--- src/rtl/tdm_demux1to4.sv ---
// Receive-side 1-to-4 time-division demultiplexer: locks on a lane-0 sync marker,
// collects four serial lane samples and publishes them in parallel with a valid pulse.
module tdm_demux1to4 #(
  parameter int WIDTH = 1
) (
  input  logic               clk,
  input  logic               rst_n,
  input  logic               enbl,
  input  logic               sync,
  input  logic [WIDTH-1:0]   din,
  output logic [1:0]         s,
  output logic [4*WIDTH-1:0] d,
  output logic               valid,
  output logic               err
);

  typedef enum logic {
    IDLE = 1'b0,
    RUN  = 1'b1
  } state_t;

  state_t               state_q, state_d;
  logic [1:0]           slot_q, slot_d;
  logic [3*WIDTH-1:0]   shadow_q, shadow_d;
  logic [4*WIDTH-1:0]   d_q, d_d;
  logic                 valid_q, valid_d;
  logic                 err_q, err_d;

  // Next-state: slot tracking, shadow capture, frame publish and resync detection
  always_comb begin
    state_d  = state_q;
    slot_d   = slot_q;
    shadow_d = shadow_q;
    d_d      = d_q;
    valid_d  = 1'b0;
    err_d    = 1'b0;
    if (enbl) begin
      case (state_q)
        IDLE: begin
          if (sync) begin
            shadow_d[0 +: WIDTH] = din;
            slot_d               = 2'd1;
            state_d              = RUN;
          end else begin
            state_d = IDLE;
          end
        end
        RUN: begin
          case (slot_q)
            2'd0: begin
              shadow_d[0 +: WIDTH] = din;
              slot_d               = 2'd1;
            end
            2'd1, 2'd2: begin
              // A sync here means the transmitter restarted; drop the partial frame
              if (sync) begin
                shadow_d[0 +: WIDTH] = din;
                slot_d               = 2'd1;
                err_d                = 1'b1;
              end else if (slot_q == 2'd1) begin
                shadow_d[WIDTH +: WIDTH] = din;
                slot_d                   = 2'd2;
              end else begin
                shadow_d[2*WIDTH +: WIDTH] = din;
                slot_d                     = 2'd3;
              end
            end
            default: begin
              d_d     = {din, shadow_q};
              slot_d  = 2'd0;
              valid_d = 1'b1;
            end
          endcase
        end
        default: begin
          state_d = IDLE;
          slot_d  = 2'd0;
        end
      endcase
    end else begin
      state_d = state_q;
    end
  end

  // State and output registers
  always_ff @(posedge clk or negedge rst_n) begin
    if (!rst_n) begin
      state_q  <= IDLE;
      slot_q   <= 2'd0;
      shadow_q <= '0;
      d_q      <= '0;
      valid_q  <= 1'b0;
      err_q    <= 1'b0;
    end else begin
      state_q  <= state_d;
      slot_q   <= slot_d;
      shadow_q <= shadow_d;
      d_q      <= d_d;
      valid_q  <= valid_d;
      err_q    <= err_d;
    end
  end

  assign s     = slot_q;
  assign d     = d_q;
  assign valid = valid_q;
  assign err   = err_q;

endmodule

--- config.mk ---
export PLATFORM = asap7
export DESIGN_NAME = tdm_demux1to4
export DESIGN_NICKNAME = d
export VERILOG_FILES = /design/src/rtl/tdm_demux1to4.sv
export SDC_FILE = /design/constraint.sdc
export NUM_CORES = 1
export LEC_CHECK = 0
export ABC_AREA = 1
export BUFFER_PORTS_ARGS = -buffer_cell BUFx2_ASAP7_75t_R
export CAP_MARGIN = 10
export CORE_AREA = 1 1 5.5 5.7
export CORNER = BC
export DETAILED_ROUTE_END_ITERATION = 6
export DIE_AREA = 0 0 6.5 6.7
export PLACE_DENSITY = 0.7
export SLEW_MARGIN = 10
export SYNTH_ARGS = -nofsm -noshare
export SYNTH_HDL_FRONTEND = slang
export SYNTH_SLANG_ARGS = --single-unit
--- constraint.sdc ---
# times in ps, capacitances in fF
create_clock -name clk -period 117 [get_ports clk]
set_input_delay 5.85 -clock clk [delete_from_list [all_inputs] [get_ports clk]]
set_output_delay 5.85 -clock clk [all_outputs]
set_load 10 [all_outputs]
Yosys cells after proc, flatten, opt, wreduce, memory -nomap -nowiden
Cells that the tools add are included.

cells by class
  bitwise operators = 4
  reduce and logical (&&, ||, !) cells = 8
  eq/ne operators = 4
  multiplexer cells = 16

operators with widths
  kind                                                    number
  2-to-1 mux 1 bit                                        10
  AND reduction 5 bit                                     2
  case mux 2 bit (2 select lines)                         2
  2-to-1 mux 2 bit                                        2
  inverter 1 bit                                          4
  case mux 1 bit (2 select lines)                         2
  AND reduction 2 bit                                     2
  inequality test 3 x 1 -> 1 bit (second input constant)  1
  AND reduction 3 bit                                     1
  OR reduction 3 bit                                      1
  equality test 2 x 1 -> 1 bit (second input constant)    1
  equality test 2 bit (second input constant)             1
  zero test 2 bit                                         1
  inequality test 2 bit (second input constant)           1
  OR reduction 2 bit                                      1

storage, ports and cells
  bits in registers = 12

Depth between registers and ports, before layout
Gate-level depths: netlist of the first run.

  depth after elaboration = 5
  depth in mapped cells = 5

Worst setup path after synthesis of the first run
OpenSTA, ideal clock, no wires.

  kind = reg-to-reg
  from = reg slot_q[0], in the netlist s[0]
  to = reg shadow_q[2]
  cell stages (with the launch flop) = 5
  path slack = -27.5 ps
  buffers on the path = 0
  clock period less this slack = 144.5 ps
  data required time = 102.0 ps
  arrival = 129.5 ps
  path through = DFFASRHQNx1 -> INVx2 -> NOR2x1 -> AO21x1 -> NAND2x1

on the way
  word-level cells in the longest chain between the ends = 3

RTL lines
  item                                                                 RTL line  text
  from (decl)                                                          23        logic [1:0] slot_q, slot_d;
  from (signal assigned)                                               96        slot_q <= slot_d;
  equality test 2 x 1 -> 1 bit or equality test 2 bit (tied branches)  49, 60
  OR reduction 2 bit or inverter 1 bit (tied branches)                 --
  AND reduction 5 bit (no line) (*)                                    --
  to (signal assigned)                                                 97        shadow_q <= shadow_d;
  to (decl)                                                            24        logic [3*WIDTH-1:0] shadow_q, shadow_d;

Mark *: on every way between the ends. The rest lies on a longest branch, timed or not.
A chain may end at the register's enable or synchronous reset.

Final worst setup path of the first run
  from = reg slot_q[1], in the netlist s[1]
  to = out s[1]

RTL lines
  item       RTL line  text
  to (decl)  11        output logic [1:0] s,

No word-level cell between the ends.

==> results.toml, run 1 <==
[floorplanning]
initial_core_util_pct = 45.1
rows = 17
fp.coreArea_um2 = 20.3
dieArea_um2 = 43.6
io_pins = 13
die_x_um = 6.50
die_h_um = 6.70

[sta]
maxSlewHeadroom_pct = 87.1
setup_viol = 13
fmax_mhz = 7370
skew_ps = 1.70
finalMaxSlewViolations = 0
tightest_slew_ps = 41.3
finalHoldViolCount = 0
rsz0062_at_grt = "true"
timing.final.crit_share_pct = 116
post-route-worst-setup-slack_ps = -18.6
period_needed_ps = 136

[layout]
nNetsFinal = 112
drive_gt1_share_pct = 47.2
fill_cells = 115
area_growth_pct = 54.7
insertedDiodeCount = 0
finalNonFillerCells = 140

[pwr]
combPwrFrac_pct = 53.2
powerDensity_nw_per_um2 = 54400
p_int_w = 0.000453
irDropWorstVdd_mv = 12.7
p_sw_share_pct = 41.3
switching_power_w = 0.000319
p_seq_share_pct = 30.6
pwr-share-clk_pct = 16.3
leakage_nw = 7.57

[global_route]
grt-ovfl-total = 0
grt_max_degree = 13
grt_first_pass_wirelength_um = 280
grt_pass1_vias = 671
grt_usage_pct = 5.18

[cts]
cts-root-buf = "BUFx2"
cts.path.max_buffers = 2
path_clk_slew_ps = 17
cts-htree-levels = 1
clkLatencyLatePin_ps = 30
cts.sinks = 12
numCtsBuffers = 3
cts_tree = "done"

[synth]
ys_warn_count = 1
synthTopCellsByArea = "DFFASRHQNx1 (50%), AO21x1 (5.7%), NOR2x1 (5.7%)"
syn-cell-area_um2 = 9.17
synthTopCellsByCount = "DFFASRHQNx1 (12), INVx1 (8), AO21x1 (6), NOR2x1 (6)"
synth_top_cell_by_area = "DFFASRHQNx1"
synth_top_area_share_pct = 49.6
yosysMostFrequentCell = "DFFASRHQNx1"
ys_seq_area_share_pct = 49.6
postSynth.asyncResetShare_pct = 100
syn_inst = 61
ys_types = 21
avgSynthCellArea_um2 = 0.150
ys_ff_latch = 12
ys.flop_type = "DFFASRHQNx1"

[status]
failed_checks = "setup timing"
status = "finished, violations left"

[route]
dr_wl_m3_um = 84
via_count = 668
wl_um = 166
drtAntennaViolNets = 0
first_pass_iters = 2
routed_via_density = 4.77
route.m4.wl_um = 16
m2Wirelength_um = 58
wl_per_cell_um = 1.19
first_iter_violations = 8
drc = 0

[critical_path]
crit_type = "flop to output port"
worst_setup_path_end_kind = "output port"
crit_arrival_ps = 130
startpoint_type = "flop"
critPathMaxFanout = 2
r2r_slack_ps = -17
critPathRequiredTime_ps = 111

[placed_design]
port_buffers = 12
dp.cells = 123
dp_slack_ps = -13.5
place_congestion = 0.482
dp_hpwl_um = 116

[hold_path]
worstHoldPathType = "input pin to flop"

[flow_run]
max_cap_violations = 0
critical path, cell delays in order (launching register included):
cell	delay, ps
DFFASRHQNx1	46
BUFx3	19
INVx3	6
BUFx6f	12
BUFx12f	13
power by group through the flow:
stage               combinational, W  sequential (W)  clock [W]
CTS                         0.000386        0.000235   0.000125
global route                0.000424        0.000239   0.000131
floorplan                   0.000257        0.000245          0
finish                      0.000410        0.000236   0.000126
detailed placement          0.000332        0.000244          0
global placement            0.000330        0.000243          0
per-layer routing:
| metal | vias up | share of wire, % | track usage [%] |
|---|---|---|---|
| M7 | - | 0 | 0 |
| M6 | 0 | 0 | 0 |
| M5 | 0 | 4.2 | 3.28 |
| M4 | 7 | 9.6 | 1.46 |
| M3 | 34 | 51 | 10.9 |
| M2 | 358 | 35 | 9.85 |
| M1 | 269 | - | - |
kinds of logic (layout without fill, tap and decap cells):
group / Yosys count / in the layout / share of synthesized area, %
flops: 12 / 12 / 49.6
other cells: 1 / 12 / 0.477
simple gates: 19 / 19 / 23.7
xor+xnor: 1 / 1 / 1.75
compound gates: 15 / 15 / 17.0
buf+inv: 13 / 47 / 7.47
flip-flops by register name, summed over array words and instances (netlist names):
register,count
valid,1
state_q,1
s,2
err,1
d,4
shadow_q,3
final cells by class:
type                       count  area (um2)  area share (%)
tap                           34       0.991            6.99
clock buffer                   4       0.394            2.77
inverter                      12       0.642            4.52
tie                           12       0.525            3.70
multi-input combinational     35        3.97            28.0
timing repair buffer          31        3.12            22.0
sequential                    12        4.55            32.1
worst paths after layout:
path,cells after the start,endpoint,start
max,4,s[1],s[1]
min,3,state_q,enbl
max reg2reg,5,shadow_q[0],s[1]
min reg2reg,2,d[3],d[3]
max in group asynchronous,4,err,rst_n
min in group asynchronous,4,shadow_q[1],rst_n
layout by cell type, fill, tap and decap left out, types with 3 or more instances in the layout:
cell type / instances
BUFx6f: 4
INVx1: 8
DFFASRHQNx1: 12
BUFx2: 15
INVx3: 4
NAND2x1: 3
AO21x1: 6
AO21x2: 3
NOR2x2: 3
OAI21x1: 3
NOR2x1: 5
TIEHIx1: 12
BUFx3: 13
stage by stage:
step | util, % | TNS, ps | power (W) | hold slack [ps] | cell area [um2]
after floorplan | - | -139 | 0.000502 | -11.1 | 9.68
after global placement | 59.0 | -90.2 | 0.000573 | 10.5 | 12.0
after detailed placement | 59.0 | -103 | 0.000577 | 10.5 | 12.0
after CTS | 67.6 | -153 | 0.000746 | 2.75 | 13.7
after global routing | 69.8 | -192 | 0.000793 | 2.21 | 14.2
final | 69.8 | -152 | 0.000772 | 3.05 | 14.2
repair_timing:
action                                  4_1_cts  5_1_grt
gates resized for setup                      11        7
hold buffers                                  6        0
setup buffers                                 4        3
endpoints found under the hold margin        17        0
pin swaps                                     6        5
endpoints found under the setup margin       12       18
No activity file was read; power rests on OpenSTA's default activity.
==> run 2, diff against run 1 <==
--- a/config.mk
+++ b/config.mk
@@ -13,6 +13,7 @@
 export DETAILED_ROUTE_END_ITERATION = 6
 export DIE_AREA = 0 0 6.5 6.7
 export PLACE_DENSITY = 0.7
+export REMOVE_ABC_BUFFERS = 1
 export SLEW_MARGIN = 10
 export SYNTH_ARGS = -nofsm -noshare
 export SYNTH_HDL_FRONTEND = slang
==> run 2 against run 1 <==
Net effect:
- largest power group unchanged
- largest cell class unchanged
- the run still ends with setup timing unresolved
- critical path type is now flop to flop
- critical endpoint is now shadow_q[0]
- highest routed layer unchanged
- first-iteration DRC count shrank 63%
- clock-buffer cell count decreased by 1
- routed wire length shrank 6.0%
==> results.toml, run 2 (synthesis gave the netlist of run 1 again) <==
[status]
status = "finished, violations left"
failed_checks = "setup timing"

[layout]
drive_gt1_share_pct = 44.2
largest_reg_flops = 4
final_cell_mix = "BUFx2 (15), BUFx3 (15), DFFASRHQNx1 (12), TIEHIx1 (12), INVx1 (8)"
nNetsFinal = 111
fin_util_pct = 66.0
multi_input_area_um2 = 3.89
design_area_um2 = 13.4
insertedDiodeCount = 0
layout.area.seq_um2 = 4.55
fill_cells = 120
area_growth_pct = 46.3

[global_route]
grt_usage_pct = 5.01
grt_max_degree = 13
grt-ovfl-total = 0
grt_pass1_vias = 658
grt_first_pass_wirelength_um = 268

[cts]
cts-htree-levels = 1
numCtsBuffers = 3
clkLatencyLatePin_ps = 29
path_clk_slew_ps = 16
cts.path.max_buffers = 2
cts_tree = "done"
cts-root-buf = "BUFx2"
cts.sinks = 12

[sta]
timing.final.crit_share_pct = 116
post-route-worst-setup-slack_ps = -18.9
maxSlewHeadroom_pct = 86.3
fmax_mhz = 7360
rsz0062_at_grt = "true"
finalHoldViolCount = 0
setup_viol = 13
finalMaxSlewViolations = 0
tightest_slew_ps = 43.9
skew_ps = 1.74
period_needed_ps = 136

[critical_path]
crit_family = "flip-flops"
crit_chain = "BUFx3 > XOR2x2 > NOR2x1 > OAI21x1 > OAI21x1"
cpMostUsedCell = "OAI21x1"
crit_cells = 5
critPathRequiredTime_ps = 134
ff2ff_path_depth = 5
crit_arrival_ps = 153
crit_path_end = "shadow_q[0]"
timing.rr.start = "s[0]"
worst_setup_path_end_kind = "flop"
r2r_slack_ps = -19
r2r_end = "shadow_q[0]"
slowest_stage = "DFFASRHQNx1"
critPathMaxFanout = 4
cp_slowest_stage_delay_ps = 50
startpoint_type = "flop"
critPathLaunch = "s[0]"
crit_type = "flop to flop"
cp_num_buf_inv = 1

[route]
first_iter_violations = 3
m2Wirelength_um = 51
drc = 0
via_count = 627
routed_via_density = 4.54
wl_per_cell_um = 1.13
wl_um = 156
drtAntennaViolNets = 0
route.m4.wl_um = 10
first_pass_iters = 2
dr_wl_m3_um = 85

[placed_design]
placed_cell_area_um2 = 12.1
dp_hpwl_um = 116
port_buffers = 12
place_congestion = 0.499

[pwr]
switching_power_w = 0.000303
leakage_nw = 6.54
p_int_w = 0.000394
combPwrFrac_pct = 54.3
powerDensity_nw_per_um2 = 51900
p_sw_share_pct = 43.5
irDropWorstVdd_mv = 12.9
p_seq_share_pct = 34.0
pwr-share-clk_pct = 11.8

[floorplanning]
dieArea_um2 = 43.6
rows = 17
io_pins = 13
die_h_um = 6.70
die_x_um = 6.50
initial_core_util_pct = 45.1
fp.coreArea_um2 = 20.3

[hold_path]
worstHoldPathType = "input pin to flop"

[flow_run]
max_cap_violations = 0
## run 2: cell count changes in the layout (fill, tap and decap cells not counted)
cell and change:
BUFx3 +2, BUFx12f -2, BUFx8 -1, BUFx6f -1, INVx3 -2, AO22x2 -1, INVx2 +2, NOR2x2 -1
NOR2x1 +1, AO22x1 +1
## run 2: layer usage
metal,global-route usage [%],up-vias,share of wire [%]
M4,1.46,8,6.4
M3,11.3,23,54
M2,8.25,330,33
M7,0,-,0
M6,0,0,0
M5,3.59,0,5.1
M1,-,266,-
## run 2: worst min-delay path by stage
stage	cells past startpoint	from	to	slack [ps]
finish	3	sync	err	1
global placement	1	rst_n	shadow_q[1]	10
detailed placement	1	rst_n	shadow_q[1]	10
floorplan	0	rst_n	d[0]	-11
global route	3	sync	err	0.6
CTS	3	rst_n	s[0]	0.3
## run 2: layout make-up
type / count / share of cell area (%)
flip-flops and latches: 12 / 33.9
inverters: 12 / 4.57
multi-input cells: 35 / 29.0
clock buffers: 3 / 1.63
repair buffers: 30 / 19.6
tie cells: 12 / 3.91
well taps: 34 / 7.39
## run 2: power by group through the flow
stage	Combinational [W]	Clock, W	Sequential, W
6_report	0.000378	0.0000822	0.000237
4_1_cts	0.000363	0.0000835	0.000237
5_1_grt	0.000392	0.0000892	0.000239
3_3_place_gp	0.000325	0	0.000246
2_1_floorplan	0.000254	0	0.000244
3_5_place_dp	0.000327	0	0.000248
## run 2: metrics by stage
step | setup TNS, ps | total power [W] | hold slack [ps] | std cells | setup WS [ps]
4_1_cts | -150 | 0.000684 | 0.321 | 136 | -16.7
6_report | -165 | 0.000697 | 1.45 | 138 | -18.9
5_1_grt | -212 | 0.000720 | 0.626 | 138 | -23.1
3_3_place_gp | -111 | 0.000571 | 10.4 | 124 | -14.1
2_1_floorplan | -143 | 0.000498 | -11.1 | 71 | -27.4
3_5_place_dp | -125 | 0.000575 | 10.4 | 124 | -15.7
## run 2: what timing repair did
action                                  in CTS  in global routing
endpoints found under the setup margin      12                 17
pin swaps                                    7                  0
endpoints found under the hold margin       14                  3
hold buffers                                 5                  1
resized for setup                            6                  5
setup buffers                                4                  1
## run 2: worst min-delay path: stages
cell    delay, ps
BUFx2          11
BUFx3          15
AND3x1         12
==> run 3, diff against run 2 <==
--- a/config.mk
+++ b/config.mk
@@ -7,13 +7,13 @@
 export LEC_CHECK = 0
 export ABC_AREA = 1
 export BUFFER_PORTS_ARGS = -buffer_cell BUFx2_ASAP7_75t_R
-export CAP_MARGIN = 10
 export CORE_AREA = 1 1 5.5 5.7
 export CORNER = BC
 export DETAILED_ROUTE_END_ITERATION = 6
 export DIE_AREA = 0 0 6.5 6.7
-export PLACE_DENSITY = 0.7
+export PLACE_DENSITY = 0.69
 export REMOVE_ABC_BUFFERS = 1
+export SETUP_SLACK_MARGIN = 5.0
 export SLEW_MARGIN = 10
 export SYNTH_ARGS = -nofsm -noshare
 export SYNTH_HDL_FRONTEND = slang
==> run 3 against run 2 <==
Net effect:
- the flow still finishes with violations (setup timing)
- clock skew increased by 0.086 ps
- final area increased by 3.8%
- global-route usage about the same
- flip-flop and latch count unchanged
- utilization increased by 2.5 points
- non-clock buffer count unchanged
==> results.toml, run 3 (synthesis gave the netlist of run 1 again) <==
[cts]
path_clk_slew_ps = 17
cts-htree-levels = 1
cts.sinks = 12
clkLatencyLatePin_ps = 30
cts.path.max_buffers = 2
numCtsBuffers = 3
cts-root-buf = "BUFx2"
cts_tree = "done"

[pwr]
powerDensity_nw_per_um2 = 56600
irDropWorstVdd_mv = 15.1
leakage_nw = 6.88

[flow_run]
max_cap_violations = 0

[layout]
largest_reg_flops = 4
area_growth_pct = 51.8
insertedDiodeCount = 0
final_common_cell = "BUFx2"
fill_cells = 120
final_cell_mix = "BUFx2 (14), DFFASRHQNx1 (12), TIEHIx1 (12), BUFx3 (12), BUFx6f (7)"
drive_gt1_share_pct = 47.6
nNetsFinal = 111
fin_util_pct = 68.5

[global_route]
grt_usage_pct = 5.04
grt_first_pass_wirelength_um = 273
top_usage_layer = "M3"
grt_use_m2_pct = 9.20
grt_pass1_vias = 643
grt_max_degree = 13
grt-ovfl-total = 0
m4_usage_pct = 1.26
grt_use_m3_pct = 11.0

[critical_path]
crit_arrival_ps = 158
r2r_slack_ps = -24
startpoint_type = "flop"
r2r_end = "shadow_q[0]"
worst_setup_path_end_kind = "flop"
critPathRequiredTime_ps = 133
crit_type = "flop to flop"
critPathMaxFanout = 4
timing.rr.start = "s[0]"
critPathLaunch = "s[0]"
ff2ff_path_depth = 5

[floorplanning]
initial_core_util_pct = 45.1
io_pins = 13
die_h_um = 6.70
dieArea_um2 = 43.6
fp.coreArea_um2 = 20.3
rows = 17
die_x_um = 6.50

[sta]
fmax_mhz = 7080
finalMaxSlewViolations = 0
timing.final.crit_share_pct = 121
finalHoldViolCount = 0
period_needed_ps = 141
tns_ps = -200
skew_ps = 1.83
setup_viol = 13
post-route-worst-setup-slack_ps = -24.2
maxSlewHeadroom_pct = 86.2
rsz0062_at_grt = "true"
tightest_slew_ps = 44.3

[placed_design]
place_congestion = 0.499
dp_hpwl_um = 114
port_buffers = 12

[hold_path]
min_to = "state_q"
hp-start = "enbl"
hold_depth = 3
worstHoldPathType = "input pin to flop"

[route]
wl_per_cell_um = 1.13
routed_via_density = 4.74
first_iter_violations = 4
via_count = 659
dr_wl_m3_um = 81
route.m4.wl_um = 11
drc = 0
m2Wirelength_um = 57
first_pass_iters = 2
drtAntennaViolNets = 0
wl_um = 157

[status]
status = "finished, violations left"
failed_checks = "setup timing"
[run 3: changes by cell type in the layout (fill, tap and decap cells not counted), sizes merged]
cell / previous run / this run
BUF: 33 / 34
[run 3: critical path: stages (launching register included)]
cell and delay [ps]:
DFFASRHQNx1 54, BUFx6f 20, XOR2x2 24, NOR2x1 10
OAI21x1 9, OAI21x1 10
[run 3: where the power goes]
part | total (W) | internal, W | leakage, nW | switching [W]
Clock | 0.000124 | 0.0000726 | 0.283 | 0.0000517
Sequential | 0.000239 | 0.000207 | 1.37 | 0.0000321
Combinational | 0.000425 | 0.000188 | 5.23 | 0.000237
Total | 0.000788 | 0.000468 | 6.88 | 0.000321
[run 3: cell type report]
class | instances | area (um2) | share of cell area, %
clock buffers | 4 | 0.394 | 2.83
inverters | 12 | 0.642 | 4.61
multi-input cells | 35 | 3.95 | 28.4
flip-flops and latches | 12 | 4.55 | 32.7
well taps | 34 | 0.991 | 7.12
tie cells | 12 | 0.525 | 3.77
repair buffers | 30 | 2.87 | 20.6
[run 3: worst max path at each step]
stage	to	slack, ps
2_1_floorplan	shadow_q[2]	-27
3_5_place_dp	shadow_q[0]	-17
4_1_cts	shadow_q[0]	-23
5_1_grt	shadow_q[0]	-28
6_report	shadow_q[0]	-24
3_3_place_gp	shadow_q[0]	-14
[run 3: metrics by stage]
step                area (um2)  worst slack, ps  power [W]  hold slack, ps  cells
global placement          12.0            -14.1   0.000571            10.5    123
global route              13.9            -27.9   0.000815            2.86    139
finish                    13.9            -24.2   0.000788            4.01    139
floorplan                 9.58            -27.4   0.000498           -11.1     71
CTS                       13.3            -22.5   0.000738           0.732    136
detailed placement        12.0            -16.9   0.000575            10.4    123
[run 3: timing repair]
item                                   in CTS  in global routing
setup endpoints to repair                  17                 19
gates resized for setup                    10                 13
endpoints found under the hold margin      16                  1
pin swaps                                   7                  1
setup buffers                               3                  2
hold buffers                                6                  1
[run 3: layer usage]
metal  part of all wire [%]  up-vias
M7                        0        -
M6                        0        0
M5                      3.8        0
M4                      7.0       10
M3                       52       29
M2                       36      353
M1                        -      267
